## src/rtl/fib_pkg.sv

```systemverilog
// Shared definitions for the Fibonacci generator and its downstream BCD stage.
package fib_pkg;

    localparam int FIB_BIN_W      = 20;
    localparam int FIB_BCD_DIGITS = 7;
    localparam int FIB_TAG_W      = 8;

    localparam logic [3:0] BCD_BLANK = 4'hF;

    typedef enum logic [1:0] {
        IDLE  = 2'd0,
        SHIFT = 2'd1,
        DONE  = 2'd2
    } fib_bcd_state_t;

endpackage

```

## src/rtl/fib_bcd_digit_adj.sv

```systemverilog
// Double-dabble digit correction: add 3 to a BCD nibble that is 5 or more.
module fib_bcd_digit_adj (
    input  logic [3:0] nib_in,
    output logic [3:0] nib_out
);

    // 5..9 maps to 8..12, so the 4-bit sum never carries out.
    assign nib_out = (nib_in >= 4'd5) ? nib_in + 4'd3 : nib_in;

endmodule

```

## src/rtl/fibonacci_bcd_converter.sv

```systemverilog
// Sequential binary-to-BCD converter (shift-add-3), valid/ready on both sides.
// Define FIB_BCD_BLANK_EN to replace leading zero digits with the blank code.
module fibonacci_bcd_converter
    import fib_pkg::*;
#(
    parameter int BIN_W  = FIB_BIN_W,
    parameter int DIGITS = FIB_BCD_DIGITS,
    parameter int TAG_W  = FIB_TAG_W
) (
    input  logic                clock,
    input  logic                reset,
    input  logic                in_valid,
    output logic                in_ready,
    input  logic [BIN_W-1:0]    bin_in,
    input  logic [TAG_W-1:0]    tag_in,
    output logic                out_valid,
    input  logic                out_ready,
    output logic [4*DIGITS-1:0] bcd_out,
    output logic [TAG_W-1:0]    tag_out,
    output logic                busy
);

    localparam int BCD_W = 4 * DIGITS;
    localparam int SR_W  = BCD_W + BIN_W;
    localparam int CNT_W = $clog2(BIN_W);

    localparam logic [CNT_W-1:0] LAST_BIT = CNT_W'(BIN_W - 1);

    localparam logic [1:0] ST_IDLE  = IDLE;
    localparam logic [1:0] ST_SHIFT = SHIFT;
    localparam logic [1:0] ST_DONE  = DONE;

    logic [1:0]       state;
    logic [SR_W-1:0]  shift_reg;
    logic [SR_W-1:0]  adjusted;
    logic [SR_W-1:0]  shifted;
    logic [CNT_W-1:0] bit_cnt;
    logic [TAG_W-1:0] tag_reg;
    logic [BCD_W-1:0] raw_bcd;
    logic [BCD_W-1:0] final_bcd;

    // Only the BCD field is corrected; the binary part just shifts through.
    genvar d;
    generate
        for (d = 0; d < DIGITS; d++) begin : g_adj
            fib_bcd_digit_adj u_adj (
                .nib_in  (shift_reg[BIN_W + 4*d +: 4]),
                .nib_out (adjusted[BIN_W + 4*d +: 4])
            );
        end
    endgenerate

    assign adjusted[BIN_W-1:0] = shift_reg[BIN_W-1:0];
    assign shifted             = adjusted << 1;
    assign raw_bcd             = shifted[SR_W-1 -: BCD_W];

`ifdef FIB_BCD_BLANK_EN
    always_comb begin
        logic leading;
        // NOTE: every variable gets a default before the loop, otherwise a latch is inferred.
        final_bcd = raw_bcd;
        leading   = 1'b1;
        for (int i = DIGITS - 1; i >= 1; i--) begin
            if (leading && raw_bcd[4*i +: 4] == 4'd0) begin
                final_bcd[4*i +: 4] = BCD_BLANK;
            end else begin
                leading = 1'b0;
            end
        end
    end
`else
    assign final_bcd = raw_bcd;
`endif

    assign in_ready = (state == ST_IDLE);
    assign busy     = (state == ST_SHIFT) || (state == ST_DONE);

    // NOTE: sequential state uses non-blocking assignments so all registers update together.
    always_ff @(posedge clock or posedge reset) begin
        if (reset) begin
            // NOTE: the shift register is plain flops, not a memory, so it is reset along with the rest.
            state     <= ST_IDLE;
            shift_reg <= '0;
            bit_cnt   <= '0;
            tag_reg   <= '0;
            bcd_out   <= '0;
            tag_out   <= '0;
            out_valid <= 1'b0;
        end else begin
            case (state)
                ST_IDLE: begin
                    if (in_valid) begin
                        shift_reg <= {{BCD_W{1'b0}}, bin_in};
                        tag_reg   <= tag_in;
                        bit_cnt   <= '0;
                        state     <= ST_SHIFT;
                    end
                end
                ST_SHIFT: begin
                    shift_reg <= shifted;
                    bit_cnt   <= bit_cnt + CNT_W'(1);
                    // Output fields change only here, so they stay stable through DONE.
                    if (bit_cnt == LAST_BIT) begin
                        bcd_out   <= final_bcd;
                        tag_out   <= tag_reg;
                        out_valid <= 1'b1;
                        state     <= ST_DONE;
                    end
                end
                ST_DONE: begin
                    if (out_ready) begin
                        out_valid <= 1'b0;
                        state     <= ST_IDLE;
                    end
                end
                default: state <= ST_IDLE;
            endcase
        end
    end

endmodule

```

## config.mk

```make
export PLATFORM = asap7
export DESIGN_NAME = fibonacci_bcd_converter
export DESIGN_NICKNAME = d
export VERILOG_FILES = /design/src/rtl/fib_pkg.sv /design/src/rtl/fib_bcd_digit_adj.sv /design/src/rtl/fibonacci_bcd_converter.sv
export SDC_FILE = /design/constraint.sdc
export NUM_CORES = 1
export LEC_CHECK = 0
export BUFFER_PORTS_ARGS = -buffer_cell BUFx4_ASAP7_75t_R
export CORE_MARGIN = 2
export CORE_UTILIZATION = 53
export CORNER = WC
export CTS_CLUSTER_DIAMETER = 15
export DETAILED_ROUTE_END_ITERATION = 8
export GPL_ROUTABILITY_DRIVEN = 1
export GPL_TIMING_DRIVEN = 0
export HOLD_SLACK_MARGIN = 3.0
export PLACE_DENSITY = 0.78
export SLEW_MARGIN = 20
export SYNTH_ARGS = -nofsm -noshare
export SYNTH_HDL_FRONTEND = slang
export SYNTH_SLANG_ARGS = --single-unit
```

## constraint.sdc

```tcl
# times in ps, capacitances in fF
create_clock -name clock -period 545 [get_ports clock]
set_clock_uncertainty 10 [all_clocks]
set_input_delay 54.5 -clock clock [delete_from_list [all_inputs] [get_ports clock]]
set_output_delay 54.5 -clock clock [all_outputs]
set_load 3 [all_outputs]
```

; Word-level counts from Yosys, hierarchy flattened
; Cells that the tools add are included.
[classes]
n_addsub = 8
n_lt_le_gt_ge = 7
n_eq_ne = 6
n_mux = 18
n_reduce_logical = 9
[ops]
columns = operator, n
row1 = $pmux 48 s2, 1
row2 = $mux 48, 1
row3 = $ge 4x3->1 const B, 7
row4 = $add 4x2->4 const B, 6
row5 = $mux 4, 6
row6 = $pmux 5 s2, 1
row7 = $mux 2, 3
row8 = $pmux 2 s3, 1
row9 = $reduce_and 2->1, 3
row10 = $reduce_and 3->1, 2
row11 = $add 5x1->5 const B, 1
row12 = $eq 5x5->1 const B, 1
row13 = $mux 5, 1
row14 = $ne 2x2->1 const B, 2
row15 = $reduce_bool 2->1, 2
row16 = $add 3x2->3 const B, 1
row17 = $mux 3, 1
row18 = $eq 2x1->1 const B, 1
row19 = $eq 2x2->1 const B, 1
row20 = $logic_not 2->1, 1
row21 = $mux 1, 2
row22 = $ne 2x1->1 const B, 1
row23 = $pmux 1 s2, 1
row24 = $logic_or 1x1->1, 1
[word_totals]
regBits = 100
input_bits = 32
out_inout_bits = 39

; Depth between registers and ports, before layout
; Gate-level depths: netlist of run 1.
[depth]
depth_word = 3
depth_mapped = 7
ltp_nobuf = 4

; By module
; A second synthesis of run 1 with hierarchy kept.
[unflattened]
cells_unflattened = 550
hier_area_um2 = 77.318
[modules_own_cells]
columns = module, n_inst, cells_each, area_each_um2, seq_area_each_um2
row1 = fibonacci_bcd_converter, 1, 459, 68.336, 37.908
row2 = fib_bcd_digit_adj, 7, 13, 1.283, 0.000

; Worst setup path after synthesis of run 1
; No wires, ideal clock.
[synth_timing]
path_kind = register to register
start = register bit_cnt[0]
end = register bcd_out[10]
setup_ps = 36.2
t_arrival_ps = 352.9
t_required_ps = 498.8
setup_slack_ps = 145.9
path_stages_with_launch = 7
cell_sequence = DFFASRHQNx1 -> OR2x2 -> OR5x1 -> BUFx6f -> BUFx12f -> AND2x4 -> AOI21x1
[synth_between]
elab_chain_len = 2
[synth_lines]
columns = element, line_no
row1 = "start, declared", fibonacci_bcd_converter.sv:37  ; logic [CNT_W-1:0] bit_cnt;
row2 = "start signal, assigned", fibonacci_bcd_converter.sv:101  ; bit_cnt <= bit_cnt + CNT_W'(1);
row3 = $eq 5x5->1, fibonacci_bcd_converter.sv:103  ; if (bit_cnt == LAST_BIT) begin
row4 = $reduce_and 2->1 (no source line), -
row5 = "end signal, assigned", fibonacci_bcd_converter.sv:104  ; bcd_out <= final_bcd;
row6 = "end, declared", fibonacci_bcd_converter.sv:18  ; output logic [4*DIGITS-1:0] bcd_out,
; Every way passes these cells.
; A chain may end at the register's enable or synchronous reset.

; Worst setup path after layout of run 1
[layout_timing]
start = register state[0]
end = output busy
[layout_between]
elab_chain_len = 2
word_cells_on_any_way = 3
classes_between = 2 x eq/ne / 1 x reduce/logical
[layout_lines]
columns = element, line_no
row1 = "start, declared", fibonacci_bcd_converter.sv:33  ; logic [1:0] state;
row2 = "start signal, assigned", fibonacci_bcd_converter.sv:82  ; state <= ST_IDLE;
row3 = "start signal, assigned", fibonacci_bcd_converter.sv:96  ; state <= ST_SHIFT;
row4 = "start signal, assigned", fibonacci_bcd_converter.sv:107  ; state <= ST_DONE;
row5 = $eq 2x1->1 or $eq 2x2->1 (tied branches), fibonacci_bcd_converter.sv:76  ; assign busy = (state == ST_SHIFT) || (state == ST_DONE);
row6 = $logic_or 1x1->1 *, fibonacci_bcd_converter.sv:76
row7 = "end, declared", fibonacci_bcd_converter.sv:20  ; output logic busy
; Every way passes the cells marked *; elsewhere a longest branch is shown, timed or not.

==> reports/metrics.yaml, run 1 <==
post-cts-setup-buffers: 0
power.leakage_nw: 950
relSlewSlack_pct: 67.2
drive_gt1_share_pct: 33.3
cp_max_fo: 10
yosysWarnings: 1
synth_top_cell_area_share_pct: 49.9
grt_max_degree: 31
crit_path_top_delay_cell: "DFFASRHQNx1"
clk_latency_ps: 96
synth_area_leaders: "DFFASRHQNx1 50%, OA21x2 7.4%, AO21x1 6.0%"
worstSetupPathType: "register to output port"
cts-root-buf: "BUFx4"
reg2reg_from: "bit_cnt[0]$_DFFE_PP0P_"
startpoint_type: "register"
stdcell_count: 803
r2r-end: "tag_out[0]$_DFFE_PP0P_"
min_period_ps: 500
ys_types: 31
synthFlopType: "DFFASRHQNx1"
slew_violations: 0
cpMostUsedCell: "NAND2x1"
synthArstFlopShare_pct: 100
die_area_um2: 255
post_cts_resized: 0
hpwl_um: 1140
fillCellCount: 698
path_cells: "BUFx3 -> INVx2 -> NAND2x1 -> BUFx2 -> NAND2x1 -> BUFx4"
ant_nets: 0
critPathTopFamily: "buffers and inverters"
required_ps: 481
r2r_slack_ps: 108
worstMarginPinSlew_ps: 105
io_buffers: 70
yosysSeqAreaShare_pct: 49.9
synth_seq_cells: 100
grt_pass1_wl_um: 2480
antenna_cells: 0
avgRoutedWirePerCell_um: 1.93
period_share_pct: 91.7
dp.cells: 774
setup_viol: 0
grt_usage_pct: 7.27
cts_tree: "built"
avgViaCountPerCell: 6.79
arrival_ps: 435
worstHoldStart: "tag_in[7]"
syn_avg_cell_area_um2: 0.147
cts_buffer_depth: 2
drc_errors: 0
grt-ovfl-total: 0
slowest_delay_ps: 92
clkSlewWorstSetupHoldPaths_ps: 41
first_global_vias: 4913
num_rows: 43
routed_wl_um: 1550
rsz0062_at_grt: "no"
maxCapViolCount: 0
clkSinkCount: 100
mostFrequentLayoutCells: "100 x DFFASRHQNx1, 100 x TIEHIx1, 79 x BUFx4, 70 x INVx1, 55 x OA21x2"
worstHoldPathType: "primary input to register"
finalPower_mw: 0.896
crit_path_end_kind: "output port"
netlist_area_um2: 76.0
fin_nets: 744
htreeDepth: 3
core-area_um2: 138
cts_made_buffers: 9
fmax_ghz: 2.00
die_h_um: 16.0
postSynthCellCount: 516
yosysTopAreaCell: "DFFASRHQNx1"
syn2layout_area_growth_pct: 23.0
power_density_nw_per_um2: 9590
place_congestion: 0.544
hold_buffers: 12
status: "completed"
vias: 5449
drt_pass1_iterations: 3
io_pins: 71
r2r_cells: 5
die_width_um: 16.0
initial_core_util_pct: 55.1
largest_reg_flops: 48
finalHoldViolations: 0
path_buf_inv: 4
whs_endpoint: "tag_reg[7]$_DFFE_PP0P_"
drt_iter0_drc: 106
hold_depth: 3
ir_drop_uv: 3540
[Yosys cell counts (6+ instances only)]
cell type	instances
AND2x2	9
AND2x4	6
AND3x1	19
AND4x1	6
AO21x1	52
AOI21x1	17
BUFx2	20
BUFx3	6
DFFASRHQNx1	100
INVx1	71
NAND2x1	44
NOR2x1	32
OA211x2	14
OA21x2	55
OAI22x1	27
OR2x2	9
[kinds of logic after synthesis]
logic type | share of synthesized area (%)
AOI/OAI and AO/OA | 24.6
xor gates and xnor gates | 1.48
buffers and inverters | 7.93
DFF | 49.9
other | 0.0576
and+or+nand+nor | 16.1
[through the flow]
stage	setup TNS, ps	setup WS [ps]	util [%]	cell area (µm²)	hold slack, ps
final	0	45.3	67.8	93.5	14.2
after global routing	0	28.6	67.8	93.5	6.21
after CTS	0	41.7	67.7	93.4	7.04
after detailed placement	0	115	66.0	91.0	70.6
after global placement	-15283	-157	65.2	90.0	70.0
after floorplan	0	11.8	-	80.3	35.5
[worst max path at each step]
| stage | cells after the start | startpoint | endpoint | slack [ps] |
|---|---|---|---|---|
| after global routing | 6 | state[0]$_DFFE_PP0P_ | busy | 29 |
| after CTS | 6 | state[0]$_DFFE_PP0P_ | busy | 42 |
| after floorplan | 1 | reset | bcd_out[0]$_DFFE_PP0P_ | 12 |
| after detailed placement | 5 | bit_cnt[0]$_DFFE_PP0P_ | tag_out[7]$_DFFE_PP0P_ | 115 |
| after global placement | 2 | reset | shift_reg[45]$_DFFE_PP0P_ | -157 |
| final | 6 | state[0]$_DFFE_PP0P_ | busy | 45 |
[per-layer routing]
layer  vias up  wire [µm]  track usage (%)
M6           0          0                0
M1        2000          -                -
M4          51        135             2.28
M5           0         51             2.32
M3         299        784             14.6
M7           -          0                0
M2        3099        580             16.3
[worst register-to-register path, stage by stage, from the launching register on]
cell and delay [ps]:
DFFASRHQNx1 132, NOR2x1 45, AND5x2 89, BUFx6f 49, BUFx6f 45, OA21x2 39
[where the power goes]
| group | leakage [nW] | total, mW | switching, mW | internal, mW |
|---|---|---|---|---|
| sequential | 221 | 0.336 | 0.0728 | 0.263 |
| clock | 24.9 | 0.0894 | 0.0525 | 0.0368 |
| combinational | 704 | 0.471 | 0.225 | 0.246 |
| total | 950 | 0.896 | 0.350 | 0.546 |
[final cells by class]
class | instances | area, µm² | area share (%)
buffer | 31 | 2.80 | 2.99
clock buffer | 15 | 1.49 | 1.59
clock inverter | 1 | 0.0729 | 0.0780
inverter | 73 | 3.27 | 3.49
multi-input combinational | 311 | 32.0 | 34.2
sequential | 100 | 37.9 | 40.6
tap | 86 | 2.51 | 2.68
tie | 100 | 4.37 | 4.68
timing repair buffer | 86 | 9.05 | 9.69
No activity file was read; power rests on OpenSTA's default activity.
==> run 2: changes to the inputs <==
Settings changed: ABC_AREA from default to 1.
Clock period 545 ps to 410 ps, I/O delays scaled along.
==> reports/metrics.yaml, run 2 <==
grt_max_degree: 41  # +32%
finalHoldViolations: 0  # unchanged
cts_buffer_depth: 2  # unchanged
avgRoutedWirePerCell_um: 1.85  # -4.2%
fin_nets: 777  # +4.4%
synth_seq_cells: 100  # unchanged
period_share_pct: 95.6
grt-ovfl-total: 0  # unchanged
grt_usage_pct: 7.37  # +0.11 points
final_common_cell: "OAI21x1"
place_congestion: 0.548  # +0.85%
fin_tns_setup_ps: 0  # unchanged
synth_top_cell_area_share_pct: 49.0  # -0.87 points
yosysTopAreaCell: "DFFASRHQNx1"
ys_types: 26  # -16%
fmax_ghz: 2.55
maxCapViolCount: 0  # unchanged
power.leakage_nw: 977  # +2.9%
drt_pass1_iterations: 3  # unchanged
core-area_um2: 142  # +3.3%
power_density_nw_per_um2: 13300  # +39%
reg2reg_from: "state[1]$_DFFE_PP0P_"
setup_viol: 0  # unchanged
ir_drop_uv: 3790  # +7.3%
crit_path_end_kind: "register"
synth_comb_area_leader: "compound AO/OA/AOI/OAI gates"
cts-root-buf: "BUFx4"
relSlewSlack_pct: 53.6  # -14 points
worstSetupPathType: "register to register"
status: "completed"
synth.most_common_cell: "OAI21x1"
clk_latency_ps: 96  # about the same
num_rows: 44  # +2.3%
synthFlopType: "DFFASRHQNx1"
largest_reg_flops: 48  # unchanged
arrival_ps: 447  # +12 ps
htreeDepth: 3  # unchanged
postSynthCellCount: 498  # -3.5%
hpwl_um: 1120  # -1.2%
final_util_pct: 69.4  # +1.6 points
syn2layout_area_growth_pct: 27.8
hold_ws_ps: 10.2  # -4.05 ps
netlist_area_um2: 77.3  # +1.8%
die_width_um: 16.1  # +0.67%
synthXorXnorAreaFrac_pct: 3.11  # +1.6 points
worstHoldPathType: "primary input to async pin"
finalPower_mw: 1.32  # +47%
clkSlewWorstSetupHoldPaths_ps: 41  # about the same
synth_common_cells: "103 x OAI21x1, 100 x DFFASRHQNx1, 83 x INVx1, 33 x NAND2x1, 30 x AOI21x1"
drt_iter0_drc: 127  # +20%
clkSinkCount: 100  # unchanged
io_buffers: 70  # unchanged
grt_pass1_wl_um: 2530  # +1.8%
die_area_um2: 259  # +1.3%
initial_core_util_pct: 54.3  # -0.78 points
syn_avg_cell_area_um2: 0.155  # +5.5%
r2r_cells: 8  # +3
synth_area_leaders: "DFFASRHQNx1 49%, OAI21x1 16%, AOI221x1 5.0%"
vias: 5514  # +1.2%
critical_path.endpoint: "tag_out[2]$_DFFE_PP0P_"
fillCellCount: 705  # +1.0%
required_ps: 465  # -16 ps
r2r_slack_ps: 18  # -90 ps
yosys.area_share.simple_pct: 9.65  # -6.4 points
first_global_vias: 5037  # +2.5%
avgViaCountPerCell: 6.59  # -2.9%
slew_violations: 0  # unchanged
drive_gt1_share_pct: 28.2  # -5.2 points
min_period_ps: 392
cp_max_fo: 10  # unchanged
mostFrequentLayoutCells: "103 x OAI21x1, 100 x DFFASRHQNx1, 100 x TIEHIx1, 82 x INVx1, 79 x BUFx4"
worstMarginPinSlew_ps: 149  # +43.6 ps
cts_tree: "built"
cts_made_buffers: 9  # unchanged
r2r-end: "tag_out[2]$_DFFE_PP0P_"
synthArstFlopShare_pct: 100  # unchanged
routed_wl_um: 1550  # -0.13%
io_pins: 71  # unchanged
rsz0062_at_grt: "no"
drc_errors: 0  # unchanged
synthAdderAreaFrac_pct: 0  # unchanged
ant_nets: 0  # unchanged
antenna_cells: 0  # unchanged
startpoint_type: "register"
cp-startpoint: "state[1]$_DFFE_PP0P_"
die_h_um: 16.1  # +0.67%
yosysSeqAreaShare_pct: 49.0  # -0.87 points
yosysWarnings: 1  # unchanged
synth_compound_area_share_pct: 29.2  # +4.6 points
run 2: how the worst min path moves through the flow:
| stage | from | end | slack (ps) |
|---|---|---|---|
| global placement | tag_reg[7]$_DFFE_PP0P_ | tag_out[7]$_DFFE_PP0P_ | 73 |
| floorplan | bin_in[0] | shift_reg[0]$_DFFE_PP0P_ | 40 |
| CTS | reset | shift_reg[4]$_DFFE_PP0P_ | 10 |
| global route | reset | shift_reg[4]$_DFFE_PP0P_ | 6 |
| detailed placement | reset | shift_reg[4]$_DFFE_PP0P_ | 67 |
| finish | reset | shift_reg[5]$_DFFE_PP0P_ | 10 |
run 2: logic make-up (layout without fill, tap and decap cells):
kind of cell / after synthesis / in the layout
AOI/OAI and AO/OA: 182 / 182
buffers and inverters: 120 / 272
DFF: 100 / 100
and+or+nand+nor: 80 / 80
xor gates and xnor gates: 15 / 15
other: 1 / 100
run 2: where the power goes:
part | switching, mW | internal [mW]
combinational | 0.426 | 0.317
sequential | 0.0663 | 0.377
clock | 0.0689 | 0.0634
run 2: metrics by stage:
step                      instances  cell area, µm²  setup slack (ps)
after floorplan                 597            81.7              42.4
final                           837            98.8              17.9
after global placement          755            91.4              4.87
after CTS                       833            98.4              5.05
after detailed placement        757            92.1              1.20
after global routing            837            98.8              5.79
run 2: final cells by class:
type | count | area, µm² | share of cell area (%)
Sequential cell | 100 | 37.9 | 38.4
Multi-Input combinational cell | 277 | 32.5 | 32.8
Timing Repair Buffer | 137 | 12.6 | 12.8
Tie cell | 100 | 4.37 | 4.43
Inverter | 87 | 3.94 | 3.98
Buffer | 33 | 3.11 | 3.14
Tap cell | 88 | 2.57 | 2.60
Clock buffer | 15 | 1.82 | 1.84
run 2: routing by layer:
metal | up-vias | wire length (µm) | GRT usage (%)
M6 | 0 | 0 | 0
M1 | 2024 | - | -
M2 | 3078 | 544 | 16.2
M3 | 343 | 792 | 14.9
M5 | 2 | 84 | 3.01
M7 | - | 0 | 0
M4 | 67 | 129 | 1.82
run 2: critical path, cell delays in order, from the launching register on:
cell and delay [ps]:
DFFASRHQNx1 112, BUFx3 41, INVx2 18, NOR2x2 30
INVx2 27, BUFx6f 41, BUFx6f 43, OAI21x1 21
OAI21x1 15
run 2: timing repair:
| action | 4_1_cts | 5_1_grt |
|---|---|---|
| setup buffers | 2 | 4 |
| setup endpoints to repair | 21 | 52 |
| gates resized for setup | 2 | 4 |
| pin swaps | 0 | 1 |
| hold endpoints to repair | 50 | 0 |
| hold buffers | 59 | 0 |
| cloned | 0 | 0 |
==> run 3: changes to the inputs <==
Settings changed: CORE_UTILIZATION 53 to 54, PLACE_DENSITY 0.78 to 0.79, SYNTH_HIERARCHICAL from default to 1, SYNTH_MINIMUM_KEEP_SIZE from default to 0.
==> reports/metrics.yaml, run 3 <==
hpwl_um: 1180  # +5.5%
num_rows: 45  # +2.3%
cts-root-buf: "BUFx4"
vias: 5754  # +4.4%
setup_viol: 0  # unchanged
cts_made_buffers: 9  # unchanged
r2r-end: "bcd_out[20]$_DFFE_PP0P_"
fin_tns_setup_ps: 0  # unchanged
rsz0062_at_grt: "yes"
antenna_cells: 0  # unchanged
core-area_um2: 152  # +6.4%
relSlewSlack_pct: 63.6  # +10 points
worstSetupPathType: "register to output port"
ant_nets: 0  # unchanged
finalHoldViolations: 0  # unchanged
final_cell_area_um2: 107  # +8.6%
worstMarginPinSlew_ps: 116  # -32.2 ps
drc_errors: 0  # unchanged
htreeDepth: 3  # unchanged
clkSinkCount: 100  # unchanged
status: "completed"
cts_buffer_depth: 2  # unchanged
cts_tree: "built"
netlist_area_um2: 85.3  # +10%
syn2layout_area_growth_pct: 25.8
initial_core_util_pct: 56.3  # +2.0 points
fin_nets: 855  # +10%
yosysWarnings: 39  # +38
die_h_um: 16.6  # +3.0%
avgRoutedWirePerCell_um: 1.76  # -4.8%
worstHoldPathType: "primary input to async pin"
io_pins: 71  # unchanged
die_width_um: 16.6  # +3.0%
die_area_um2: 274  # +6.1%
required_ps: 359  # -106 ps
first_global_vias: 5547  # +10%
grt-ovfl-total: 0  # unchanged
grt_pass1_wl_um: 2690  # +6.4%
mostFrequentLayoutCells: "100 x INVx1, 100 x DFFASRHQNx1, 100 x TIEHIx1, 78 x BUFx4, 72 x OAI21x1"
io_buffers: 70  # unchanged
place_congestion: 0.552  # +0.66%
drt_iter0_drc: 166  # +31%
dp.cells: 840  # +11%
clk_latency_ps: 98  # +2 ps
cp_max_fo: 7  # -3
dpl_cell_area_um2: 100  # +8.7%
crit_path_end_kind: "output port"
syn_avg_cell_area_um2: 0.147  # -5.2%
min_period_ps: 405  # +12.4 ps
grt_usage_pct: 7.35  # -0.021 points
maxCapViolCount: 0  # unchanged
reg2reg_from: "state[1]$_DFFE_PP0P_"
routed_wl_um: 1620  # +4.5%
r2r_slack_ps: 9  # -8 ps
postSynthCellCount: 579  # +16%
arrival_ps: 354  # -94 ps
startpoint_type: "register"
power_density_nw_per_um2: 11800  # -12%
ir_drop_uv: 3540  # -6.8%
slew_violations: 0  # unchanged
avgViaCountPerCell: 6.27  # -4.9%
drt_pass1_iterations: 4  # +1
period_share_pct: 98.7  # +3.0 points
r2r_cells: 7  # -1
fmax_ghz: 2.47  # -3.1%
grt_max_degree: 41  # unchanged
clkSlewWorstSetupHoldPaths_ps: 42  # about the same
largest_reg_flops: 48  # unchanged
drive_gt1_share_pct: 30.3  # +2.1 points
stdcell_count: 918  # +9.7%
power.leakage_nw: 1150  # +18%
fillCellCount: 742  # +5.2%
-- run 3: area by class of cell --
type | count | area (µm²) | share of cell area (%)
clock inverter | 2 | 0.190 | 0.177
timing repair buffer | 134 | 12.6 | 11.7
tap | 90 | 2.62 | 2.45
buffer | 28 | 3.79 | 3.53
clock buffer | 14 | 1.62 | 1.51
inverter | 104 | 4.69 | 4.38
tie | 100 | 4.37 | 4.08
sequential | 100 | 37.9 | 35.3
multi-input combinational | 346 | 39.5 | 36.9
-- run 3: what timing repair did --
item                                    in CTS  in global routing
pin swaps                                    3                  2
gates resized for setup                     16                  6
setup buffers                                9                 11
hold endpoints to repair                    53                  6
hold buffers                                36                  6
endpoints found under the setup margin      25                 36
gates cloned                                 0                  0
-- run 3: how the worst max path moves through the flow --
stage,to,from
floorplan,bcd_out[12]$_DFFE_PP0P_,bit_cnt[0]$_DFFE_PP0P_
global placement,busy,state[0]$_DFFE_PP0P_
detailed placement,busy,state[0]$_DFFE_PP0P_
CTS,busy,state[0]$_DFFE_PP0P_
global route,busy,state[0]$_DFFE_PP0P_
finish,busy,state[0]$_DFFE_PP0P_
-- run 3: metal layers --
layer  wire, µm  global-route usage (%)
M5           44                    2.13
M2          580                    16.1
M3          825                    14.9
M6            0                       0
M4          169                    2.78
M7            0                       0
-- run 3: metrics by stage --
stage                     util, %  hold slack, ps  total power, mW  setup slack [ps]
after global placement       65.6            57.4             1.10             -3.49
after detailed placement     66.0            59.0             1.11             -5.05
final                        70.8            11.2             1.27              5.47
after global routing         70.8            6.95             1.32             -10.1
after floorplan                 -            23.0            0.992              27.8
after CTS                    69.8            3.02             1.26             -3.91
-- run 3: worst max-delay path, cell delays in order (launching register included) --
cell         delay (ps)
DFFASRHQNx1         112
INVx3                27
BUFx6f               35
NOR2x2               20
INVx2                19
NAND2x2              14
BUFx6f               28
-- run 3: where the power goes --
group / total (mW) / switching, mW / internal (mW)
Combinational: 0.741 / 0.416 / 0.324
Clock: 0.131 / 0.0732 / 0.0577
Sequential: 0.393 / 0.0510 / 0.342
Total: 1.27 / 0.541 / 0.723
